## src/rtl/xdma_dsc_byp_sched.sv

```systemverilog
// Round-robin scheduler of NUM_REQ descriptor requesters onto the XDMA H2C/C2H descriptor bypass ports.
// Latency: grant is combinational, load rises 1 cycle after grant; backpressure: per-direction output
// register holds until engine ready, and credit limit MAX_OUTST. Optional DSC_BYP_STATS_EN adds issue counters.
module xdma_dsc_byp_sched #(
    parameter int NUM_REQ   = 4,
    parameter int LEN_W     = 28,
    parameter int MAX_OUTST = 8
) (
    input  logic                     axi_aclk,
    input  logic                     axi_areset,
    input  logic [NUM_REQ-1:0]       req_valid,
    output logic [NUM_REQ-1:0]       req_ready,
    input  logic [NUM_REQ-1:0]       req_dir,
    input  logic [NUM_REQ*64-1:0]    req_src_addr,
    input  logic [NUM_REQ*64-1:0]    req_dst_addr,
    input  logic [NUM_REQ*LEN_W-1:0] req_len,
    input  logic [NUM_REQ*16-1:0]    req_ctl,
    output logic                     h2c_dsc_byp_load,
    input  logic                     h2c_dsc_byp_ready,
    output logic [63:0]              h2c_dsc_byp_src_addr,
    output logic [63:0]              h2c_dsc_byp_dst_addr,
    output logic [LEN_W-1:0]         h2c_dsc_byp_len,
    output logic [15:0]              h2c_dsc_byp_ctl,
    output logic                     c2h_dsc_byp_load,
    input  logic                     c2h_dsc_byp_ready,
    output logic [63:0]              c2h_dsc_byp_src_addr,
    output logic [63:0]              c2h_dsc_byp_dst_addr,
    output logic [LEN_W-1:0]         c2h_dsc_byp_len,
    output logic [15:0]              c2h_dsc_byp_ctl,
    input  logic                     h2c_done,
    input  logic                     c2h_done,
    output logic [3:0]               h2c_outst,
    output logic [3:0]               c2h_outst,
    output logic [2:0]               last_grant,
    output logic                     err_zero_len,
    output logic                     err_underflow
`ifdef DSC_BYP_STATS_EN
    ,
    output logic [31:0]              h2c_issued_cnt,
    output logic [31:0]              c2h_issued_cnt
`endif
);

    localparam int IDX_W = (NUM_REQ > 1) ? $clog2(NUM_REQ) : 1;

    typedef struct packed {
        logic [63:0]      src;
        logic [63:0]      dst;
        logic [LEN_W-1:0] len;
        logic [15:0]      ctl;
    } dsc_t;

    // Index 0 is H2C, index 1 is C2H throughout.
    dsc_t             dsc_q [2];
    logic [3:0]       outst_q [2];
    logic [1:0]       load_q;
    logic [1:0]       byp_rdy;
    logic [1:0]       done_in;
    logic [1:0]       xfer;
    logic [1:0]       dir_elig;
    logic [1:0]       capture;
    logic [IDX_W-1:0] rr_ptr;
    logic [IDX_W-1:0] rr_nxt;
    logic [IDX_W-1:0] grant_idx;
    logic [2:0]       last_grant_q;
    logic             zlen_pulse_q;
    logic             underflow_q;
    logic [NUM_REQ-1:0] zlen;
    logic [NUM_REQ-1:0] req_elig;
    logic             grant_vld;
    logic             gnt_dir;
    logic             gnt_zlen;
    dsc_t             gnt_dsc;

    assign byp_rdy = {c2h_dsc_byp_ready, h2c_dsc_byp_ready};
    assign done_in = {c2h_done, h2c_done};
    assign xfer    = load_q & byp_rdy;

    // A held descriptor already counts against the credit budget.
    always_comb begin
        dir_elig = '0;
        for (int d = 0; d < 2; d++) begin
            dir_elig[d] = (!load_q[d] || byp_rdy[d]) &&
                          ((5'(outst_q[d]) + 5'(load_q[d])) < 5'(MAX_OUTST));
        end
    end

    always_comb begin
        zlen     = '0;
        req_elig = '0;
        for (int i = 0; i < NUM_REQ; i++) begin
            zlen[i]     = (req_len[i*LEN_W +: LEN_W] == '0);
            req_elig[i] = req_valid[i] && (zlen[i] || dir_elig[req_dir[i]]);
        end
    end

    // Two passes give the circular scan starting at rr_ptr.
    always_comb begin
        grant_vld = 1'b0;
        grant_idx = '0;
        for (int i = 0; i < NUM_REQ; i++) begin
            if (!grant_vld && req_elig[i] && (IDX_W'(i) >= rr_ptr)) begin
                grant_vld = 1'b1;
                grant_idx = IDX_W'(i);
            end
        end
        for (int i = 0; i < NUM_REQ; i++) begin
            if (!grant_vld && req_elig[i] && (IDX_W'(i) < rr_ptr)) begin
                grant_vld = 1'b1;
                grant_idx = IDX_W'(i);
            end
        end
        if (axi_areset) begin
            grant_vld = 1'b0;
        end
    end

    always_comb begin
        gnt_dsc   = '0;
        gnt_dir   = 1'b0;
        gnt_zlen  = 1'b0;
        req_ready = '0;
        for (int i = 0; i < NUM_REQ; i++) begin
            if (IDX_W'(i) == grant_idx) begin
                gnt_dsc.src  = req_src_addr[i*64 +: 64];
                gnt_dsc.dst  = req_dst_addr[i*64 +: 64];
                gnt_dsc.len  = req_len[i*LEN_W +: LEN_W];
                gnt_dsc.ctl  = req_ctl[i*16 +: 16];
                gnt_dir      = req_dir[i];
                gnt_zlen     = zlen[i];
                req_ready[i] = grant_vld;
            end
        end
    end

    assign capture[0] = grant_vld && !gnt_zlen && !gnt_dir;
    assign capture[1] = grant_vld && !gnt_zlen && gnt_dir;
    assign rr_nxt     = (grant_idx == IDX_W'(NUM_REQ - 1)) ? '0 : grant_idx + IDX_W'(1);

    always_ff @(posedge axi_aclk or posedge axi_areset) begin
        if (axi_areset) begin
            rr_ptr       <= '0;
            last_grant_q <= '0;
            zlen_pulse_q <= 1'b0;
            underflow_q  <= 1'b0;
            load_q       <= '0;
            for (int d = 0; d < 2; d++) begin
                dsc_q[d]   <= '0;
                outst_q[d] <= '0;
            end
        end else begin
            zlen_pulse_q <= grant_vld && gnt_zlen;
            if (grant_vld) begin
                rr_ptr       <= rr_nxt;
                last_grant_q <= 3'(grant_idx);
            end
            for (int d = 0; d < 2; d++) begin
                if (capture[d]) begin
                    dsc_q[d]  <= gnt_dsc;
                    load_q[d] <= 1'b1;
                end else if (xfer[d]) begin
                    load_q[d] <= 1'b0;
                end
                // A completion with nothing in flight is dropped and flagged.
                if (done_in[d] && (outst_q[d] == 4'd0)) begin
                    underflow_q <= 1'b1;
                    outst_q[d]  <= outst_q[d] + 4'(xfer[d]);
                end else begin
                    outst_q[d]  <= outst_q[d] + 4'(xfer[d]) - 4'(done_in[d]);
                end
            end
        end
    end

`ifdef DSC_BYP_STATS_EN
    logic [31:0] issued_q [2];

    always_ff @(posedge axi_aclk or posedge axi_areset) begin
        if (axi_areset) begin
            issued_q[0] <= '0;
            issued_q[1] <= '0;
        end else begin
            for (int d = 0; d < 2; d++) begin
                if (xfer[d] && (issued_q[d] != 32'hFFFF_FFFF)) begin
                    issued_q[d] <= issued_q[d] + 32'd1;
                end
            end
        end
    end

    assign h2c_issued_cnt = issued_q[0];
    assign c2h_issued_cnt = issued_q[1];
`endif

    assign h2c_dsc_byp_load     = load_q[0];
    assign h2c_dsc_byp_src_addr = dsc_q[0].src;
    assign h2c_dsc_byp_dst_addr = dsc_q[0].dst;
    assign h2c_dsc_byp_len      = dsc_q[0].len;
    assign h2c_dsc_byp_ctl      = dsc_q[0].ctl;
    assign c2h_dsc_byp_load     = load_q[1];
    assign c2h_dsc_byp_src_addr = dsc_q[1].src;
    assign c2h_dsc_byp_dst_addr = dsc_q[1].dst;
    assign c2h_dsc_byp_len      = dsc_q[1].len;
    assign c2h_dsc_byp_ctl      = dsc_q[1].ctl;
    assign h2c_outst            = outst_q[0];
    assign c2h_outst            = outst_q[1];
    assign last_grant           = last_grant_q;
    assign err_zero_len         = zlen_pulse_q;
    assign err_underflow        = underflow_q;

endmodule
```

## config.mk

```make
export PLATFORM = ihp-sg13g2
export DESIGN_NAME = xdma_dsc_byp_sched
export DESIGN_NICKNAME = d
export VERILOG_FILES = /design/src/rtl/xdma_dsc_byp_sched.sv
export SDC_FILE = /design/constraint.sdc
export NUM_CORES = 1
export LEC_CHECK = 0
export ABC_AREA = 1
export ABC_CLOCK_PERIOD_IN_PS = 13100
export BUFFER_PORTS_ARGS = -buffer_cell sg13g2_buf_2
export CAP_MARGIN = 40
export CORE_AREA = 20 20 346 349
export CTS_CLUSTER_SIZE = 8
export DETAILED_ROUTE_END_ITERATION = 16
export DIE_AREA = 0 0 366 369
export PLACE_DENSITY = 0.69
export SLEW_MARGIN = 20
export SYNTH_ARGS = -nofsm -noshare
export SYNTH_HDL_FRONTEND = slang
export SYNTH_SLANG_ARGS = --single-unit
```

## constraint.sdc

```tcl
create_clock -name axi_aclk -period 13.1 [get_ports axi_aclk]
set_input_delay 1.31 -clock axi_aclk [delete_from_list [all_inputs] [get_ports axi_aclk]]
set_output_delay 1.31 -clock axi_aclk [all_outputs]
set_load 0.03 [all_outputs]
```

### After elaboration in Yosys (flattened, before gate mapping)

Cells that the tools add are included.

* flip-flop bits (word level): 360
* input port bits: 702
* output and inout port bits: 363
* word-level logic and storage cells: 137

* $add $sub $neg: 7
* magnitude comparators: 12
* equal/unequal tests: 4
* mux-type cells: 47
* bitwise gates (word level): 1
* reductions and logical operators: 50

Operators by type and width (number)
* 172-bit two-way mux: 4
* 28-bit logical NOT: 4
* 1-bit two-way mux: 35
* 1-bit logical AND: 24
* 2-bit two-way mux: 6
* 4-bit by 1-bit adder with 5-bit output: 2
* 1-bit logical NOT: 10
* 5-bit by 4-bit less-than comparator with 1-bit output, second input constant: 2
* 4-bit by 1-bit adder with 4-bit output: 2
* 4-bit logical NOT: 2
* 1-bit by 2-bit less-than comparator with 1-bit output, second input constant: 4
* 4-bit two-way mux: 2
* 4-bit by 1-bit subtractor with 4-bit output: 2
* 1-bit logical OR: 6
* 2-bit nonzero test: 3
* 2-bit equality test, first input constant: 2
* 1-bit by 2-bit greater-or-equal comparator with 1-bit output, first input constant: 2
* 1-bit by 2-bit less-than comparator with 1-bit output, first input constant: 2
* 2-bit by 1-bit adder with 2-bit output, second input constant: 1
* 2-bit AND: 1
* 1-bit by 2-bit equality test with 1-bit output, first input constant: 1
* 2-bit equality test, second input constant: 1
* 2-bit greater-or-equal comparator, first input constant: 1
* 2-bit logical NOT: 1
* 2-bit less-than comparator, first input constant: 1

### Longest topological paths before layout

Gate-level depths: netlist (run 1).

* word-level depth: 41
* mapped depth: 25
* mapped depth without buffers: 20

### Least setup slack after synthesis (run 1)

No wires, ideal clock.

* path type: input -> output
* start: in axi_areset
* end: out req_ready[0]
* arrival: 7.274 ns
* data required time: 11.790 ns
* setup slack: 4.516 ns
* stages on the path: 6
* path buffers: 1
* path through: inv_1 o21ai_1 buf_4 inv_2 nand2_1 nor2b_1

* longest elaborated chain between the ends: 2

Ends and longest elaborated chain
* start, declared: RTL line 10 `input logic axi_areset,`
* 1-bit two-way mux: RTL line 113 `if (axi_areset) begin`
* 1-bit two-way mux: RTL line 124 `if (IDX_W'(i) == grant_idx) begin`
* end, declared: RTL line 12 `output logic [NUM_REQ-1:0] req_ready,`

No other way between the ends.

### Worst setup path after layout (run 1)

* start: in req_len[45]
* end: reg dsc_q, in the netlist h2c_dsc_byp_src_addr[24]

* longest elaborated chain between the ends: 33

Ends and longest elaborated chain
* start, declared: RTL line 16 `input logic [NUM_REQ*LEN_W-1:0] req_len,`
* 28-bit logical NOT (*): RTL line 92 `zlen[i] = (req_len[i*LEN_W +: LEN_W] == '0);`
* 1-bit logical OR: RTL line 93 `req_elig[i] = req_valid[i] && (zlen[i] || dir_elig[req_dir[i]]);`
* 1-bit logical AND: RTL line 93
* 1-bit logical AND (2 in series): RTL line 102 `if (!grant_vld && req_elig[i] && (IDX_W'(i) >= rr_ptr)) begin`
* 1-bit two-way mux: RTL line 102
* 1-bit logical NOT: RTL line 102
* 1-bit logical AND (2 in series): RTL line 102
* 1-bit two-way mux: RTL line 102
* (+10 left out)
* 1-bit two-way mux: RTL line 108 `if (!grant_vld && req_elig[i] && (IDX_W'(i) < rr_ptr)) begin`
* 1-bit logical NOT: RTL line 108
* 1-bit logical AND (2 in series): RTL line 108
* 2-bit two-way mux: RTL line 108
* 2-bit logical NOT: RTL line 124
* 1-bit two-way mux (4 in series): RTL line 124
* 1-bit logical NOT: RTL line 136 `assign capture[0] = grant_vld && !gnt_zlen && !gnt_dir;`
* 1-bit logical AND (2 in series): RTL line 136
* end signal, assigned by index: RTL line 159 `dsc_q[d] <= gnt_dsc;`
* end, declared: RTL line 54 `dsc_t dsc_q [2];`

Mark *: on every way between the ends. The rest lies on a longest branch, timed or not.
A chain may end at the register's enable or synchronous reset.

==> run metrics, run 1 <==
Relative slew margins=0.8350; initial DRC count=1,731; Metal4 routed WL=9.689 mm; synth unique cells=32; Yosys warnings=1; share of the synthesized area in the top cell type=0.4009; Tot GR Track Use=0.1505; IO buf count=1,063; CTS clk-pin slew, worst paths=0.02 ns; Synth area leaders=dfrbpq_1 40%, nand2_2 16%, nand3_1 11%, nand2_1 7.7%, buf_16 5.4%; clock root buffer master=buf_16; Power, Total=6.395 mW; Well Taps=0; HP Start=h2c_dsc_byp_dst_addr[9]; Die Y=369 µm; Core Region=105,800 µm²; max_cap viols=0; startpoint types=input port; fraction of layout cells with a size suffix above 1=0.4096; cell with the most instances after synthesis=nand2_2; r2r endpoint=c2h_dsc_byp_src_addr[8]; CP top delay family=buffers and inverters; drc violations=0; crit path max-delay cell type=buf_1; crit path max fanout=8; cts hold-fix bufs=0; Post-Route Skew=0.006739 ns; total CTS buffers=54; Tcrit/Tclk final=0.3579; minimum clock period=4.688 ns; setup ws final=8.412 ns; site row count=86; wirelength, routed=162.6 mm; RSZ-0062 raised after global routing=false; Hold Path Class=reg2reg; WHS Path Cells=2; maximum vdd drop=2.063 mV; GR Overflow Total=0; Max Clock Freq=0.2133 GHz; final non-filler cell total=4,333; Post-DP HPWL=142.7 mm; latest clock arrival within the worst-skew pair=0.29 ns; Vias per Instance=5.934; dpl ws=8.216 ns; most frequent cell on the critical path=nand2_2; Layout area overhead=23.59%; number of I/O pins=1,065; Buf/Inv on CP=9; pins over their fanout limit=0; vias=25,710; ys flop type=dfrbpq_1; WS Path Type=in2reg; Leak=3534 nW; Inserted Diodes=0; # fillers=6,483; number of cells on the worst reg-to-reg path=23; Arr. time, crit path=4.86 ns; Routed Antenna Nets=0; Util after Layout=0.5139; Resized Gates After CTS=0; DR WL/cell=37.52 µm; die footprint=135,100 µm²; Hold Fails Final Rpt=0; Final nets=5,034; R2R Setup Slk=9.25 ns; setup bufs post-CTS=0; CP Cell Sequence=buf_2 > inv_1 > nand4_1 > nor3_1 > nand2_2 > nand2_2 > nand2_2 > nand2_2 > nand2_2 > nand3_1 > nand2_2 > nand2_2 > buf_1 > buf_1 > buf_1 > buf_1 > buf_1 > buf_1 > buf_1 > o21ai_1 > nor2_1 > nand2_1 > nand3_1 > nand2_2; Post-Syn Nets=3,764; placed cells=4,276; effective utilization at floorplan=0.4158; Worst setup EP type=flop; router iterations before antenna repair=5; Synth top cells by count=629 x nand2_2, 529 x nand3_1, 467 x nand2_1; clock sinks=360; top layer in use=Metal5; Hold Crit Endpoint=h2c_dsc_byp_dst_addr[9]; die width=366 µm; RD Place Congestion=0.6560; largest net degree at the start of global routing=9; initial antenna violation count=2; CTS tree=done; CTS max path bufs=3; worst r2r src=load_q[0]; Metal3 wire length=74.42 mm; #FFs+latches synth=360; post-synthesis cell area=43,990 µm²; Slew Viols, Final=0; Worst EP required=13.27 ns; status=finished clean; Metal2 Routed Length=77.94 mm; CP peak stage delay=0.32 ns; # H-tree levels=3; number of global-route vias before repair=25,350; total negative slack=0 ns; Synth Instances=3,062; register area share after synthesis=0.4009; first-pass GRT wire length=221.2 mm; slew at the pin closest to its max-slew limit=0.4137 ns; syn avg cell area=14.37 µm²; setup violators final=0; P per Cell Area=117.6 nW/µm²; Synth area leader=dfrbpq_1
## placed cells by master, fill, tap and decap left out
cell,n
tielo,1
or3_1,1
nor2b_1,164
buf_1,368
or2_1,5
a21oi_1,11
inv_2,7
nand2b_1,5
nor2_2,5
nor4_1,1
buf_16,57
nand2b_2,1
nand2_1,467
nand3_1,529
nor2b_2,3
nand3b_1,1
xnor2_1,12
inv_1,210
nor4_2,4
a21oi_2,3
nor2_1,231
nor3_1,4
and2_1,4
inv_4,1
nor3_2,1
o21ai_1,178
buf_2,1064
nand2_2,629
nand4_1,6
dfrbpq_1,360
## flip-flops by register name, indices dropped and copies added, names as in the netlist, 4 cells and up
name / count
h2c_outst: 4
c2h_dsc_byp_dst_addr: 64
h2c_dsc_byp_len: 28
c2h_dsc_byp_src_addr: 64
h2c_dsc_byp_src_addr: 64
c2h_outst: 4
c2h_dsc_byp_len: 28
h2c_dsc_byp_dst_addr: 64
c2h_dsc_byp_ctl: 16
h2c_dsc_byp_ctl: 16
## cell families after synthesis
| kind of cell | synth area share |
|---|---|
| compound gates | 0.03997 |
| simple gates | 0.4246 |
| other cells | 0.0001650 |
| buf+inv | 0.1304 |
| flops | 0.4009 |
| xor+xnor | 0.003960 |
## layer usage
layer   global-route usage  up-vias
Metal1                   -    12490
Metal2              0.3493    12180
Metal3              0.2512     1017
Metal4            0.009343       34
Metal5            0.001091        -
## final cells by class
| type | count | area (µm²) | area share |
|---|---|---|---|
| clock buffers | 57 | 2586 | 0.04756 |
| inverters | 218 | 1205 | 0.02216 |
| multi-input cells | 2265 | 20610 | 0.3791 |
| flip-flops and latches | 360 | 17640 | 0.3244 |
| tie cells | 1 | 7.258 | 0.0001335 |
| repair buffers | 1432 | 12320 | 0.2267 |
## power breakdown
group	internal (mW)	switching [mW]	total, mW
clock	0.633	0.341	0.976
combinational	0.926	2.04	2.97
sequential	2.21	0.243	2.45
total	3.77	2.62	6.39
## worst min-delay path: cells and delay by family, from the launching register on
| family | cells | cell delay, ns |
|---|---|---|
| flops | 1 | 0.18 |
| simple gates | 2 | 0.08 |
## worst max-delay path by stage
stage                      startpoint                  endpoint  slack (ns)  cells after the start
floorplan                  axi_areset              req_ready[0]        4.52                      6
CTS                 h2c_dsc_byp_ready   c2h_dsc_byp_src_addr[8]        8.58                     24
finish                    req_len[45]  h2c_dsc_byp_src_addr[24]        8.41                     24
detailed placement  h2c_dsc_byp_ready  h2c_dsc_byp_src_addr[20]        8.22                     23
global placement         req_len[104]  h2c_dsc_byp_src_addr[24]        8.30                     25
global route        h2c_dsc_byp_ready   c2h_dsc_byp_src_addr[8]        8.19                     23
## per-stage QoR
stage	cell area, µm²	hold slack (ns)
6_report	54360	0.2829
5_1_grt	54360	0.2922
4_1_cts	54360	0.2845
3_5_place_dp	51780	0.2772
3_3_place_gp	51780	0.2746
2_1_floorplan	43990	0.2902
Note: power is estimated with default switching activity, not from simulation.
==> run 2, diff against run 1 <==
ABC_AREA = 0   (was 1)
ABC_CLOCK_PERIOD_IN_PS = 4200   (was 13100)
CORE_AREA = 20 20 339 342   (was 20 20 346 349)
DIE_AREA = 0 0 359 362   (was 0 0 366 369)
PLACE_DENSITY = default   (was 0.69)
clock period = 4.2 ns   (was 13.1 ns; I/O delays follow)
==> run 2 against run 1 <==
  * Worst hold slack better by 0.0045 ns
  * Final area down 16%
  * Total power rose to 2.7 times the previous value
  * Sequential share of layout area up 6.0 points
  * Sequential cell count unchanged
  * Final cell count down 32%
  * Core utilization down 6.1 points
  * Non-clock buffer count down 120
  * Setup slack worse by 7.3 ns
  * Die area down 3.8%
  * Largest cell class is now registers
==> run metrics, run 2 <==
switching pwr=5.730 mW; minimum clock period=3.124 ns; Worst setup EP type=flop; Hold Fails Final Rpt=0; Comb pwr share=0.393; number of cells on the worst reg-to-reg path=12; Inserted Diodes=0; Post-Route Skew=0.008898 ns; Die Y=362 µm; Resized Gates After CTS=0; Reg power frac=0.436; Tcrit/Tclk final=0.7438; drc violations=0; post-synthesis cell area=34,320 µm²; routing usage on Metal3=0.1998; Util after Layout=0.4532; die width=359 µm; die footprint=130,000 µm²; effective utilization at floorplan=0.3391; first-pass GRT wire length=161.5 mm; Metal4 GRT Util=0.004896; CTS max path bufs=3; CTS tree=done; maximum vdd drop=14.43 mV; initial DRC count=1,098; Relative slew margins=0.7865; site row count=84; Slew Viols, Final=0; RSZ-0062 raised after global routing=false; wirelength, routed=118.0 mm; crit path max fanout=8; Synth area leaders=dfrbpq_1 51%, mux2_1 18%, nand2_1 7.5%, a22oi_1 5.6%, nand3_1 4.6%; setup ws final=1.076 ns; register area share after synthesis=0.5140; most frequent cells in the layout=1,077 x buf_2, 360 x dfrbpq_1, 355 x nand2_1, 344 x mux2_1, 228 x buf_1; Synth top cells by count=360 x dfrbpq_1, 355 x nand2_1, 344 x mux2_1; Worst Setup EP=h2c_dsc_byp_src_addr[52]; Power, Total=17.40 mW; worst r2r src=h2c_outst[1]; Final nets=3,651; crit path max-delay cell type=nor3_2; gr busiest metal=Metal2; Post-DP HPWL=103.3 mm; DR WL/cell=39.99 µm; syn avg cell area=19.95 µm²; clock root buffer master=buf_16; Post-Syn Nets=2,422; Routed Antenna Nets=0; startpoint types=input port; GR Util Metal2=0.2474; # fillers=5,946; share of the synthesized area in the top cell type=0.5140; r2r endpoint=h2c_dsc_byp_src_addr[52]; vias=18,120; slew at the pin closest to its max-slew limit=0.5353 ns; P per Cell Area=379.2 nW/µm²; GR Overflow Total=0; Hold Path Class=reg2reg; CTS clk-pin slew, worst paths=0.02 ns; most common cell after layout, fill and taps aside=buf_2; # H-tree levels=3; Vias per Instance=6.144; initial antenna violation count=0; Clk pwr share=0.171; Tot GR Track Use=0.1121; ys flop type=dfrbpq_1; router iterations before antenna repair=5; CP Cell Sequence=buf_2 > nor4_1 > and3_1 > nand4_1 > a21oi_1 > nor4_2 > o21ai_1 > nand4_1 > nor3_2 > buf_1 > buf_1 > mux2_1; Core Region=101,200 µm²; fraction of layout cells with a size suffix above 1=0.3908; cell with the most instances after synthesis=dfrbpq_1; setup bufs post-CTS=0; max_cap viols=0; WS Path Type=in2reg; Worst Hold Slack=0.2875 ns; Synth area leader=dfrbpq_1; status=finished clean; dpl ws=0.7625 ns; Worst EP required=4.36 ns; number of global-route vias before repair=18,880; Worst path depth=12; pins over their fanout limit=0; largest net degree at the start of global routing=9; R2R Setup Slk=1.17 ns; Buf/Inv on CP=3; total CTS buffers=54; Well Taps=0; Yosys warnings=1; clock sinks=360; Layout area overhead=33.66%; CP top delay family=simple AND/OR/NAND/NOR gates; synth unique cells=32; Switching Share=0.3294; total negative slack=0 ns; IO buf count=1,063; Arr. time, crit path=3.28 ns; RD Place Congestion=0.6997; Leak=3796 nW; #FFs+latches synth=360; cts hold-fix bufs=0; Internal=11.66 mW; CP Launch Point=req_len[20]; setup violators final=0; number of I/O pins=1,065; Synth Instances=1,720; CP peak stage delay=0.50 ns; Max Clock Freq=0.3201 GHz; latest clock arrival within the worst-skew pair=0.29 ns
## run 2: cell types whose count changed after synthesis, sizes merged, moves of 7 or more
cell   delta
nand3   -354
mux2    +344
and3      +7
nor4     +31
inv     -206
xnor2    -10
nand2   -741
nor2    -223
buf      -79
nor3      +8
o21ai   -164
a22oi   +178
nor2b   -156
## run 2: cell families after synthesis
kind of cell | Yosys count | share of synthesized area
xor+xnor | 2 | 0.0008461
other cells | 1 | 0.0002115
simple gates | 643 | 0.1570
compound gates | 219 | 0.06834
buf+inv | 151 | 0.07768
flops | 360 | 0.5140
mux | 344 | 0.1819
## run 2: power by group through the flow
stage	clock network [mW]	registers (mW)	logic, mW
finish	2.98	7.58	6.84
CTS	3.00	7.59	6.84
global route	3.12	7.71	7.26
floorplan	0	9.01	2.99
detailed placement	0	7.60	6.83
global placement	0	7.57	6.77
## run 2: how the worst min path moves through the flow
stage / endpoint / from / depth (start not counted)
after floorplan: last_grant[1] / last_grant[1] / 2
after global placement: err_underflow / err_underflow / 1
after detailed placement: err_underflow / err_underflow / 1
after CTS: err_underflow / err_underflow / 1
after global routing: err_underflow / err_underflow / 1
final: last_grant[0] / last_grant[0] / 2
## run 2: stage by stage
step	std cells	area [µm²]
after global routing	2950	45870
after global placement	2893	43280
final	2950	45870
after detailed placement	2893	43280
after CTS	2950	45870
after floorplan	1720	34320
## run 2: layout make-up
| cell class | instances | area [µm²] | area share |
|---|---|---|---|
| multi-input combinational | 1208 | 14010 | 0.3054 |
| tie | 1 | 7.258 | 0.0001582 |
| inverter | 12 | 67.13 | 0.001464 |
| timing repair buffer | 1312 | 11560 | 0.2521 |
| clock buffer | 57 | 2586 | 0.05637 |
| sequential | 360 | 17640 | 0.3845 |
## run 2: metal layers
metal,wire length (µm),up-vias
Metal4,4750,12
Metal3,59010,642
Metal2,54140,8548
Metal5,77,-
Metal1,-,8922
## run 2: worst min-delay path, stage by stage (launching register included)
cell and delay, ns:
dfrbpq_1 0.17, inv_1 0.03, a21oi_1 0.05
==> run 3, diff against run 2 <==
ABC_AREA = 1   (was 0)
ABC_CLOCK_PERIOD_IN_PS = 3000   (was 4200)
CORE_AREA = 20 20 346 349   (was 20 20 339 342)
DIE_AREA = 0 0 366 369   (was 0 0 359 362)
PLACE_DENSITY = 0.69   (was default)
clock period = 3 ns   (was 4.2 ns; I/O delays follow)
==> run 3 against run 2 <==
  * Die area rose by 3.9%
  * Sequential share of layout area shrank 6.3 points
  * Largest cell class is now multi-input combinational cells
  * Routed wire length is 39% higher
==> run metrics, run 3 (synthesis results as in run 1) <==
RD Place Congestion=0.6628; WS Path Type=in2reg; maximum vdd drop=15.66 mV; initial DRC count=1,904; placed cells=4,317; most common cell after layout, fill and taps aside=buf_2; setup bufs post-CTS=0; dpl ws=0.03742 ns; initial antenna violation count=0; clock sinks=360; CTS tree=done; Reg power frac=0.382; site row count=86; GR Overflow Total=0; CTS max path bufs=3; Leak=3523 nW; number of I/O pins=1,065; switching pwr=11.49 mW; number of global-route vias before repair=25,720; Hold Path Class=in2reg; Post-DP HPWL=143.9 mm; pins over their fanout limit=0; Routed Antenna Nets=0; final non-filler cell total=4,374; drc violations=0; Layout area overhead=24.87%; router iterations before antenna repair=5; Metal4 routed WL=9.194 mm; most frequent cells in the layout=1,097 x buf_2, 629 x nand2_2, 529 x nand3_1, 467 x nand2_1, 361 x buf_1; Vias per Instance=5.923; Final nets=5,075; setup violators final=0; startpoint types=input port; DR WL/cell=37.63 µm; top layer in use=Metal5; total CTS buffers=54; Metal3 wire length=74.80 mm; Core Region=105,800 µm²; max_cap viols=0; CTS clk-pin slew, worst paths=0.02 ns; Relative slew margins=0.8520; Die Y=369 µm; Post-Route Skew=0.01135 ns; Inserted Diodes=0; cts hold-fix bufs=0; setup ws final=0.2864 ns; latest clock arrival within the worst-skew pair=0.29 ns; crit path max fanout=8; # H-tree levels=3; die footprint=135,100 µm²; Metal2 Routed Length=80.29 mm; first-pass GRT wire length=223.2 mm; Worst setup EP type=flop; Hold Fails Final Rpt=0; Well Taps=0; Tcrit/Tclk final=0.9045; RSZ-0062 raised after global routing=false; wirelength, routed=164.6 mm; fraction of layout cells with a size suffix above 1=0.4170; Arr. time, crit path=2.89 ns; die width=366 µm; Max Clock Freq=0.3685 GHz; Resized Gates After CTS=0; effective utilization at floorplan=0.4158; IO buf count=1,063; vias=25,910; Clk pwr share=0.152; P per Cell Area=512.7 nW/µm²; status=finished clean; clock root buffer master=buf_16; Tot GR Track Use=0.1521; largest net degree at the start of global routing=9; minimum clock period=2.714 ns; Worst EP required=3.17 ns; total negative slack=0 ns; Switching Share=0.4081; slew at the pin closest to its max-slew limit=0.3711 ns; Slew Viols, Final=0; Comb pwr share=0.466; Internal=16.67 mW
==> run 3: metal layers <==
| metal | GRT usage | vias to the layer above |
|---|---|---|
| Metal5 | 0 | - |
| Metal4 | 0.008477 | 24 |
| Metal3 | 0.2505 | 1028 |
| Metal2 | 0.3595 | 12290 |
| Metal1 | - | 12560 |
==> run 3: layout make-up <==
| type | count | area (µm²) |
|---|---|---|
| tie | 1 | 7.258 |
| inverter | 218 | 1210 |
| timing repair buffer | 1473 | 12880 |
| multi-input combinational | 2265 | 20610 |
| fill | 6363 | 50870 |
| clock buffer | 57 | 2586 |
| sequential | 360 | 17640 |
==> run 3: stage by stage <==
stage	util	power [mW]	hold slack (ns)	instance area [µm²]
after floorplan	-	19.84	0.2902	43990
after global placement	0.4948	23.63	0.2755	52340
after detailed placement	0.4948	23.79	0.2788	52340
after CTS	0.5192	28.07	0.09178	54930
after global routing	0.5192	29.46	0.1052	54930
final	0.5192	28.16	0.1743	54930
==> run 3: path summary, 6_finish.rpt <==
kind,from,endpoint,slack (ns),depth (start not counted)
worst max-delay path,req_len[107],c2h_dsc_byp_src_addr[57],0.29,23
worst min-delay path,c2h_dsc_byp_ready,load_q[1],0.17,2
worst max register to register,load_q[0],c2h_dsc_byp_src_addr[2],0.36,20
worst min register to register,c2h_dsc_byp_len[26],c2h_dsc_byp_len[26],0.28,2
max in group asynchronous,axi_areset,c2h_dsc_byp_src_addr[58],1.22,8
min in group asynchronous,axi_areset,err_zero_len,0.25,2
==> run 3: power by group through the flow <==
stage / combinational (mW) / clock, mW / sequential, mW
CTS: 13.1 / 4.27 / 10.7
detailed placement: 13.0 / 0 / 10.8
floorplan: 7.38 / 0 / 12.5
finish: 13.1 / 4.27 / 10.8
global placement: 12.9 / 0 / 10.7
global route: 14.1 / 4.44 / 10.9
==> run 3: worst max-delay path, cell delays in order <==
cell and delay [ns]:
buf_2 0.06, nor2_1 0.08, nand2_1 0.12, nor2_1 0.21
nand3b_1 0.25, nor2_2 0.10, nor2_1 0.05, nor2b_1 0.10
nor2b_2 0.05, nand4_1 0.07, nand2_2 0.06, nand2_2 0.08
buf_2 0.16, buf_1 0.17, buf_1 0.15, buf_1 0.14
buf_1 0.18, buf_1 0.16, nor2b_1 0.05, nor2_1 0.07
nand2_1 0.10, nand3_1 0.08, nand2_2 0.05
